--- config.mk ---
export PLATFORM = ihp-sg13g2
export DESIGN_NAME = mcp_hold_reg
export DESIGN_NICKNAME = d
export VERILOG_FILES = /design/src/rtl/mcp_hold_reg.sv
export SDC_FILE = /design/constraint.sdc
export NUM_CORES = 1
export LEC_CHECK = 0
export BUFFER_PORTS_ARGS = -buffer_cell sg13g2_buf_2
export CORE_MARGIN = 17
export CORE_UTILIZATION = 60
export CTS_BUF_LIST = sg13g2_buf_8 sg13g2_buf_16
export DETAILED_ROUTE_END_ITERATION = 10
export HOLD_SLACK_MARGIN = 0.05
export PLACE_DENSITY = 0.87
export SLEW_MARGIN = 30
export SYNTH_ARGS = -nofsm -noshare
export SYNTH_HDL_FRONTEND = slang
export SYNTH_SLANG_ARGS = --single-unit
--- constraint.sdc ---
create_clock -name CLK -period 1.8 [get_ports CLK]
set_clock_uncertainty 0.05 [all_clocks]
set_input_delay 0.18 -clock CLK [delete_from_list [all_inputs] [get_ports CLK]]
set_output_delay 0.18 -clock CLK [all_outputs]
set_load 0.005 [all_outputs]
--- src/rtl/mcp_hold_reg.sv ---
// Multi-channel multicycle-path capture register: each channel stages a word on SET
// and commits it to get only after the source has held stable for HOLD cycles.
module mcp_hold_reg #(
  parameter int unsigned WIDTH     = 8,
  parameter int unsigned CHANNELS  = 2,
  parameter int unsigned HOLD      = 2,
  parameter int unsigned INIT_MODE = 0
) (
  input  logic                      CLK,
  input  logic                      RST,
  input  logic [CHANNELS-1:0]       SET,
  input  logic [CHANNELS*WIDTH-1:0] val,
  input  logic [CHANNELS-1:0]       err_clr,
  output logic [CHANNELS*WIDTH-1:0] get,
  output logic [CHANNELS-1:0]       busy,
  output logic [CHANNELS-1:0]       done,
  output logic [CHANNELS-1:0]       err
);

  localparam int unsigned CW = (HOLD < 2) ? 1 : $clog2(HOLD + 1);
  localparam logic [CW-1:0] LAST = CW'((HOLD == 0) ? 0 : HOLD - 1);

  function automatic logic [WIDTH-1:0] init_word();
    logic [WIDTH-1:0] w;
    w = '0;
    for (int unsigned i = 0; i < WIDTH; i++) begin
      w[i] = (INIT_MODE == 0) && (i % 2 == 1);
    end
    return w;
  endfunction

  localparam logic [WIDTH-1:0] INIT = init_word();

  typedef enum logic {S_IDLE, S_HOLD} state_t;

  for (genvar c = 0; c < CHANNELS; c++) begin : g_ch
    logic [WIDTH-1:0] w_val;
    logic [WIDTH-1:0] r_get, w_get_nxt;
    logic             r_done, w_done_nxt;
    logic             r_err, w_err_nxt;

    assign w_val = val[c*WIDTH +: WIDTH];

    if (HOLD == 0) begin : g_bypass
      // Legacy single-cycle behaviour: no staging, no stability check.
      always_comb begin
        w_get_nxt  = r_get;
        w_done_nxt = 1'b0;
        w_err_nxt  = r_err & ~err_clr[c];
        if (SET[c]) begin
          w_get_nxt  = w_val;
          w_done_nxt = 1'b1;
        end
      end
      assign busy[c] = 1'b0;
    end else begin : g_hold
      state_t           r_state, w_state_nxt;
      logic [WIDTH-1:0] r_stg, w_stg_nxt;
      logic [CW-1:0]    r_cnt, w_cnt_nxt;

      always_ff @(posedge CLK or posedge RST) begin
        if (RST) begin
          r_state <= S_IDLE;
          r_stg   <= '0;
          r_cnt   <= '0;
        end else begin
          r_state <= w_state_nxt;
          r_stg   <= w_stg_nxt;
          r_cnt   <= w_cnt_nxt;
        end
      end

      // SET takes priority over both the commit and the instability check.
      always_comb begin
        w_state_nxt = r_state;
        w_stg_nxt   = r_stg;
        w_cnt_nxt   = r_cnt;
        w_get_nxt   = r_get;
        w_done_nxt  = 1'b0;
        w_err_nxt   = r_err & ~err_clr[c];
        if (SET[c]) begin
          w_state_nxt = S_HOLD;
          w_stg_nxt   = w_val;
          w_cnt_nxt   = '0;
        end else if (r_state == S_HOLD) begin
          if (w_val != r_stg) begin
            w_stg_nxt = w_val;
            w_cnt_nxt = '0;
            w_err_nxt = 1'b1;
          end else if (r_cnt == LAST) begin
            w_get_nxt   = r_stg;
            w_done_nxt  = 1'b1;
            w_state_nxt = S_IDLE;
          end else begin
            w_cnt_nxt = r_cnt + 1'b1;
          end
        end
      end

      assign busy[c] = (r_state == S_HOLD);
    end

    always_ff @(posedge CLK or posedge RST) begin
      if (RST) begin
        r_get  <= INIT;
        r_done <= 1'b0;
        r_err  <= 1'b0;
      end else begin
        r_get  <= w_get_nxt;
        r_done <= w_done_nxt;
        r_err  <= w_err_nxt;
      end
    end

    assign get[c*WIDTH +: WIDTH] = r_get;
    assign done[c]               = r_done;
    assign err[c]                = r_err;
  end

endmodule

Word-level counts from Yosys, hierarchy flattened:

Index checks and enable logic that the tools add are counted.

* $add $sub $neg: 2
* equal/unequal tests: 6
* muxes and demuxes: 36
* bitwise operators: 8
* reduce and logical (&&, ||, !) cells: 10

Operator list (number)
* 8-bit 2-to-1 mux: 6
* 1-bit 2-to-1 mux: 22
* 2-bit 2-to-1 mux: 8
* 8-bit inequality test: 2
* 2-bit AND reduction: 4
* 4-bit AND reduction: 2
* 2-bit nonzero test: 4
* 3-bit inequality test, second input constant: 2
* 1-bit inverter: 6
* 2-bit by 1-bit adder with 2-bit output, second input constant: 2
* 2-bit by 1-bit equality test with 1-bit output, second input constant: 2
* 1-bit AND: 2

* register bits: 42
* input bits: 22

Logic depth before layout (Yosys ltp):

Gate-level depths: netlist (run 1).

* depth in word-level cells: 5
* mapped depth: 6

Worst setup path after synthesis (run 1):

Ideal clock, no wire load.

* path kind: reg2reg
* start: register g_ch[0].g_hold.r_stg[0]
* end: register g_ch[0].r_get[4]
* arrival time: 1.016 ns
* data required time: 1.628 ns
* path slack: 0.612 ns
* cell stages (with the launch flop): 6
* period minus slack after synthesis: 1.188 ns
* cells stage by stage: dfrbpq_1 > xor2_1 > nor4_2 > and4_1 > buf_4 > mux2_1

* longest elaborated chain between the ends: 3

RTL lines
* start: declaration: RTL line 58 `logic [WIDTH-1:0] r_stg, w_stg_nxt;`
* start signal: assignment: RTL line 68 `r_stg <= w_stg_nxt;`
* 8-bit inequality test: RTL line 86 `if (w_val != r_stg) begin`
* 1-bit inverter (no source line)
* 4-bit AND reduction (no source line)
* end signal: assignment: RTL line 109 `r_get <= w_get_nxt;`
* end: declaration: RTL line 38 `logic [WIDTH-1:0] r_get, w_get_nxt;`

Every way passes these cells.
A chain may end at the register's enable or synchronous reset.

Worst setup path in the final report (run 1):

* start: register g_ch[1].g_hold.r_stg[4]
* end: register g_ch[1].r_get[4]

* longest elaborated chain between the ends: 3

RTL lines (RTL line)
* start: declaration: 58
* start signal: assignment: 68
* 8-bit inequality test: 86
* 1-bit inverter (no source line)
* 4-bit AND reduction (no source line)
* end signal: assignment: 109
* end: declaration: 38

Parallel ways exist; a longest one is shown, timed or not.

==> results of run 1 <==
synthesized netlist by cell type:
master,count,share of area [%]
dfrbpq_1,42,52
nand3_1,27,6.1
inv_1,22,3.0
mux2_1,20,9.1
nand2_1,17,3.1
buf_1,16,2.9
xor2_1,16,5.8
a21o_1,15,4.8
a22oi_1,12,3.3
nor2_1,9,1.6
nor2b_1,8,1.8
a21oi_1,5,1.1
nand2b_1,5,1.1
nor4_2,4,2.2
nand4_1,3,0.82
and4_1,1,0.36
buf_2,1,0.23
buf_4,1,0.36
nand3b_1,1,0.32
nor3_1,1,0.23
power by group:
part	internal, W	switching, W
sequential	0.00127	0.0000131
combinational	0.0000596	0.0000740
clock	0.000377	0.000250
flip-flops by register name, indices dropped and copies added (netlist names):
signal and count:
g_ch.r_get 16, g_ch.g_hold.r_stg 16, g_ch.r_done 2, g_ch.g_hold.r_cnt 4, g_ch.r_err 2, g_ch.g_hold.r_state 2
kinds of logic (layout without fill, tap and decap cells):
group / Yosys count / after routing / synth area share (%)
AND/OR/NAND/NOR: 76 / 76 / 17.8
flip-flops: 42 / 42 / 51.6
multiplexers: 20 / 20 / 9.10
buffers and inverters: 40 / 102 / 6.51
XOR/XNOR: 16 / 16 / 5.83
AO/OA/AOI/OAI: 32 / 32 / 9.18
cell usage in the layout, fill, tap and decap left out, types with 3 or more instances in the layout:
cell	count
nand2b_1	5
mux2_1	20
nor2_1	9
buf_2	44
buf_1	21
a22oi_1	12
inv_1	28
xor2_1	16
nor2b_1	8
nand2_1	17
nor4_2	4
nand4_1	3
nand3_1	27
dfrbpq_1	42
buf_8	9
a21o_1	15
a21oi_1	5
through the flow:
step / hold slack (ns) / utilization, % / instance area (um^2) / power (W)
2_1_floorplan: 0.214 / - / 3990 / 0.00137
5_1_grt: 0.147 / 72.1 / 4640 / 0.00210
3_3_place_gp: 0.231 / 68.3 / 4400 / 0.00142
3_5_place_dp: 0.236 / 68.3 / 4400 / 0.00142
4_1_cts: 0.142 / 72.1 / 4640 / 0.00205
6_report: 0.148 / 72.1 / 4640 / 0.00204
per-layer routing:
layer   share of wire [%]  GRT usage (%)  up-vias  wire length, um
Metal5                  0              0        -                0
Metal4                1.7              0        0              113
Metal3                 43           10.6       22             2910
Metal1                  -              -      918                -
Metal2                 55           19.3      762             3710
final cells by class:
cell class                 count  area [um^2]  share of cell area (%)
clock buffer                   9          212                    4.57
timing repair buffer          65          552                    11.9
multi-input combinational    144         1670                    36.0
sequential                    42         2060                    44.3
inverter                      22          120                    2.58
clock inverter                 6         32.7                   0.703
worst paths after layout:
path / from / to / cells past startpoint
worst max-delay path: g_ch[1].g_hold.r_stg[4] / g_ch[1].r_get[4] / 5
worst min-delay path: err_clr[1] / g_ch[1].r_err / 3
worst max register to register: g_ch[1].g_hold.r_stg[4] / g_ch[1].r_get[4] / 5
worst min register to register: g_ch[0].g_hold.r_cnt[1] / g_ch[0].g_hold.r_cnt[1] / 2
max in group asynchronous: RST / g_ch[0].r_get[4] / 4
min in group asynchronous: RST / g_ch[1].g_hold.r_state / 2
worst register-to-register path: cells and delay by family (launching register included):
kind                      cells  stage delay [ns]
and+or+nand+nor               2             0.56
buffers and inverters         1             0.22
DFF                           1             0.21
muxes                         1             0.17
xor gates and xnor gates      1             0.13
==> flow_metrics.py, run 1 <==
metrics = {
    "power_and_ir_drop": {
        "peakVddDrop_mv": 3.37,
        "leakagePower_nw": 142,
        "power.density_nw_per_um2": 439,
    },
    "logic_synthesis": {
        "yosysSeqAreaShare_pct": 51.6,
        "synth_area_um2": 3990,
        "avgSynthCellArea_um2": 17.6,
        "ys_types": 20,
        "synth_nets": 248,
        "synth_cells": 226,
        "yosys_warnings": 1,
        "synth-seq-cells": 42,
    },
    "global_route": {
        "grt_pass1_wl_mm": 11.0,
        "grt_max_degree": 9,
        "grt_antenna_before_repair": 0,
        "overflow": 0,
        "grt_pass1_vias": 1805,
        "grt_usage_pct": 7.18,
    },
    "sta": {
        "period_minus_slack_ns": 1.45,
        "rsz0062_at_grt": "no",
        "setup_viol": 0,
        "worst_pin_slew_ns": 0.291,
        "fin_ws_ns": 0.348,
        "timing.setup.tns_ns": 0,
        "drv_fanout": 0,
        "max_freq_mhz": 689,
        "hold_viol_final": 0,
        "slew_viol_final": 0,
        "relSlewSlack_pct": 88.4,
        "min_period_over_period_pct": 80.7,
    },
    "die": {
        "start_util_pct": 61.9,
        "die_height_um": 116,
        "std_cell_rows": 21,
        "design.die.area_um2": 13300,
        "io_pins": 44,
        "coreArea_um2": 6440,
        "n_tap_cell": 0,
        "die_w_um": 116,
    },
    "cts": {
        "clk_path_buf_depth": 2,
        "cts_setup_buffers": 0,
        "cts_hold_buf": 0,
        "cts_num_sinks": 42,
        "cts_tree": "built",
        "htree_levels": 3,
        "cts-resized-gates": 0,
        "cts.clk_slew.worst_paths_ns": 0.03,
        "cts_buffers": 9,
        "clk_latency_ns": 0.17,
        "cts_root_buf": "buf_8",
    },
    "worst_setup_path": {
        "startpoint_type": "flop",
        "path_max_fanout": 7,
        "critical_path_class": "reg2reg",
        "r2r_slack_ns": 0.35,
        "crit_buf_inv": 1,
        "cp_top_family": "simple AND/OR/NAND/NOR gates",
        "path_cells": "xor2_1 -> nor4_2 -> nand3_1 -> buf_1 -> mux2_1",
        "crit_required_ns": 1.80,
        "slowest_delay_ns": 0.30,
        "cp-end-kind": "flop",
        "cp_data_arrival_time_ns": 1.45,
        "cpMaxStageDelayCell": "nor4_2",
    },
    "status": {
        "status": "completed",
    },
    "cells_and_area": {
        "final_layout_size_suffix_gt1_share_pct": 19.8,
        "area_growth_pct": 16.5,
        "fill_cells": 288,
        "stdcell_count": 288,
        "antennaDiodeCount": 0,
        "nNetsFinal": 306,
    },
    "placement": {
        "numPortBuffers": 43,
        "dpl.hpwl_mm": 5.09,
        "placedCellCount": 273,
        "place_congestion": 0.490,
        "pre_cts_slack_ns": 0.322,
    },
    "detailed_routing": {
        "wl_per_cell_um": 23.4,
        "route.detailed.drc": 0,
        "viasPerCell": 5.91,
        "via_count": 1702,
        "antenna_left": 0,
        "drt_first_pass_iters": 4,
        "dr.first_iter.drc_count": 97,
        "wirelength_mm": 6.73,
    },
    "min_path": {
        "hold_class": "in2reg",
    },
    "flow_run": {
        "drv_cap": 0,
    },
}
Note: power is estimated with default switching activity, not from simulation.
==> run 2, diff against run 1 <==
ABC_AREA = 1   (was default)
CORE_UTILIZATION = 49   (was 60)
PLACE_DENSITY = 0.77   (was 0.87)
clock period = 1.3 ns   (was 1.8 ns; I/O delays follow)
==> run 2 against run 1 <==
Against the previous run: sequential share of layout area is 2.4 points higher; maximum frequency is 22% higher; largest cell class unchanged; clock power rose by 37%; via count down 5.5%; global-route usage fell by 0.84 points; critical endpoint is now g_ch[0].r_get[3]; synthesized cell count grew 4.0%.
==> flow_metrics.py, run 2 <==
metrics = {
    "global_route": {
        "grt_max_degree": 9,
        "overflow": 0,
        "grt_antenna_before_repair": 0,
        "grt_usage_pct": 6.34,
        "grt_pass1_vias": 1711,
        "grt_pass1_wl_mm": 10.2,
    },
    "die": {
        "die_height_um": 121,
        "die_w_um": 121,
        "design.die.area_um2": 14600,
        "io_pins": 44,
        "coreArea_um2": 7190,
        "start_util_pct": 51.4,
        "n_tap_cell": 0,
        "std_cell_rows": 22,
    },
    "logic_synthesis": {
        "yosys-top-cells-count": "nand2_1 (56), dfrbpq_1 (42), inv_1 (39)",
        "ys_types": 16,
        "yosysSeqAreaShare_pct": 55.7,
        "avgSynthCellArea_um2": 15.7,
        "yosys_warnings": 1,
        "synth_area_um2": 3690,
        "synthFlopType": "dfrbpq_1",
        "ys_top_cells_by_area": "dfrbpq_1 (56%), nand2_1 (11%), xnor2_1 (6.3%)",
        "synth_cells": 235,
        "synth-seq-cells": 42,
        "synth_nets": 257,
        "synth.most_common_cell": "nand2_1",
        "yosys.area.top_type": "dfrbpq_1",
        "synthDominantCellAreaShare_pct": 55.7,
    },
    "sta": {
        "min_period_over_period_pct": 91.5,
        "worst_pin_slew_ns": 0.232,
        "fin_ws_ns": 0.110,
        "period_minus_slack_ns": 1.19,
        "relSlewSlack_pct": 90.7,
        "slew_viol_final": 0,
        "rsz0062_at_grt": "yes",
        "drv_fanout": 0,
        "max_freq_mhz": 840,
        "hold_viol_final": 0,
        "setup_viol": 0,
    },
    "detailed_routing": {
        "wl_per_cell_um": 20.8,
        "antenna_left": 0,
        "drt_first_pass_iters": 4,
        "dr.first_iter.drc_count": 81,
        "viasPerCell": 5.31,
        "via_count": 1609,
        "route.detailed.drc": 0,
        "wirelength_mm": 6.29,
    },
    "power_and_ir_drop": {
        "internal_power_w": 0.00233,
        "leakagePower_nw": 194,
        "swShare_pct": 15.3,
        "p_comb_share_pct": 4.7,
        "clockPowerShare_pct": 31.2,
        "switching_power_w": 0.000421,
        "power.density_nw_per_um2": 625,
        "p_seq_share_pct": 64.1,
        "peakVddDrop_mv": 4.66,
    },
    "cts": {
        "cts_buffers": 9,
        "cts_num_sinks": 42,
        "cts_root_buf": "buf_8",
        "clk_path_buf_depth": 2,
        "htree_levels": 3,
        "clk_latency_ns": 0.17,
        "cts.clk_slew.worst_paths_ns": 0.03,
        "cts_tree": "built",
    },
    "worst_setup_path": {
        "path_max_fanout": 8,
        "crit_required_ns": 1.30,
        "r2r-start": "g_ch[0].g_hold.r_stg[0]",
        "rr_worst_depth": 7,
        "cpMaxStageDelayCell": "dfrbpq_1",
        "crit_buf_inv": 0,
        "cp-end-kind": "flop",
        "slowest_delay_ns": 0.21,
        "cp_data_arrival_time_ns": 1.19,
        "r2r_slack_ns": 0.11,
        "path_cells": "xnor2_1 -> nand2_1 -> nor2_2 -> nand3_1 -> nor2_2 -> nand3_1 -> nand2_1",
        "startpoint_type": "flop",
        "cp_top_family": "simple AND/OR/NAND/NOR gates",
        "cp-startpoint": "g_ch[0].g_hold.r_stg[0]",
        "critical_path_class": "reg2reg",
        "r2r_end": "g_ch[0].r_get[3]",
    },
    "min_path": {
        "min_from": "err_clr[1]",
        "hold_class": "in2reg",
        "hold_depth": 2,
        "worstHoldEndpoint": "g_ch[1].r_err",
    },
    "cells_and_area": {
        "postLayoutCoreUtil_pct": 61.4,
        "antennaDiodeCount": 0,
        "final_cell_mix": "nand2_1 (55), buf_2 (49), inv_1 (45)",
        "area_growth_pct": 19.4,
        "stdcell_count": 303,
        "final_layout_size_suffix_gt1_share_pct": 24.1,
        "reg_top3": "g_ch.g_hold.r_stg: 16 flops, g_ch.r_get: 16 flops, g_ch.g_hold.r_cnt: 4 flops",
        "finalInstanceArea_um2": 4410,
        "final_common_cell": "nand2_1",
        "nNetsFinal": 321,
    },
    "placement": {
        "placedCellCount": 283,
        "pre_cts_slack_ns": 0.109,
        "place_congestion": 0.465,
        "placed_area_um2": 4090,
        "dpl.hpwl_mm": 4.87,
        "numPortBuffers": 43,
    },
    "flow_run": {
        "drv_cap": 0,
    },
    "status": {
        "status": "completed",
    },
}
-- run 2: cell families after synthesis --
family                    count (synthesis)  share of synthesized area (%)
AOI/OAI and AO/OA                        20                           4.91
DFF                                      42                           55.7
buffers and inverters                    51                           9.39
xor gates and xnor gates                 16                           6.29
and+or+nand+nor                         106                           23.7
-- run 2: worst max-delay path by stage --
stage                              end  slack (ns)  cells after the start
3_5_place_dp          g_ch[1].r_get[6]        0.11                      9
4_1_cts        g_ch[0].g_hold.r_stg[3]        0.09                      8
2_1_floorplan  g_ch[0].g_hold.r_cnt[0]        0.18                      1
3_3_place_gp          g_ch[1].r_get[7]        0.15                      9
6_report              g_ch[0].r_get[3]        0.11                      7
5_1_grt               g_ch[1].r_get[6]      -0.006                      8
-- run 2: through the flow --
stage | power, W | hold slack, ns | TNS, ns
after floorplan | 0.00185 | 0.161 | 0
after global placement | 0.00190 | 0.207 | 0
after detailed placement | 0.00191 | 0.213 | 0
after CTS | 0.00277 | 0.0545 | 0
after global routing | 0.00284 | 0.0550 | -0.00856
final | 0.00276 | 0.0548 | 0
-- run 2: layout make-up --
class,instances,area (um^2)
Timing Repair Buffer,65,602
Sequential cell,42,2060
Multi-Input combinational cell,142,1290
Clock buffer,9,212
Inverter,39,212
Clock inverter,6,32.7
Fill cell,402,2780
-- run 2: routing by layer --
layer	routed length, um	part of all wire [%]	global-route usage (%)	up-vias
Metal5	0	0	0	-
Metal4	165	2.6	0.227	0
Metal3	2860	45	10.4	35
Metal2	3270	52	15.3	688
Metal1	-	-	-	886
-- run 2: worst reg2reg max path, stage by stage, from the launching register on --
cell      delay [ns]
dfrbpq_1        0.21
xnor2_1         0.11
nand2_1         0.08
nor2_2          0.09
nand3_1         0.16
nor2_2          0.19
nand3_1         0.12
nand2_1         0.06
-- run 2: power by group through the flow --
stage                logic, W  clock network, W  registers, W
global route         0.000145          0.000931       0.00177
CTS                  0.000127          0.000873       0.00177
detailed placement   0.000126                 0       0.00178
floorplan           0.0000748                 0       0.00178
finish               0.000128          0.000861       0.00177
global placement     0.000122                 0       0.00178
-- run 2: what timing repair did --
item / in CTS / in global routing
setup endpoints to repair: 0 / 19
setup buffers: 0 / 4
hold buffers: 0 / 1
resized for setup: 0 / 5
hold endpoints to repair: 0 / 1
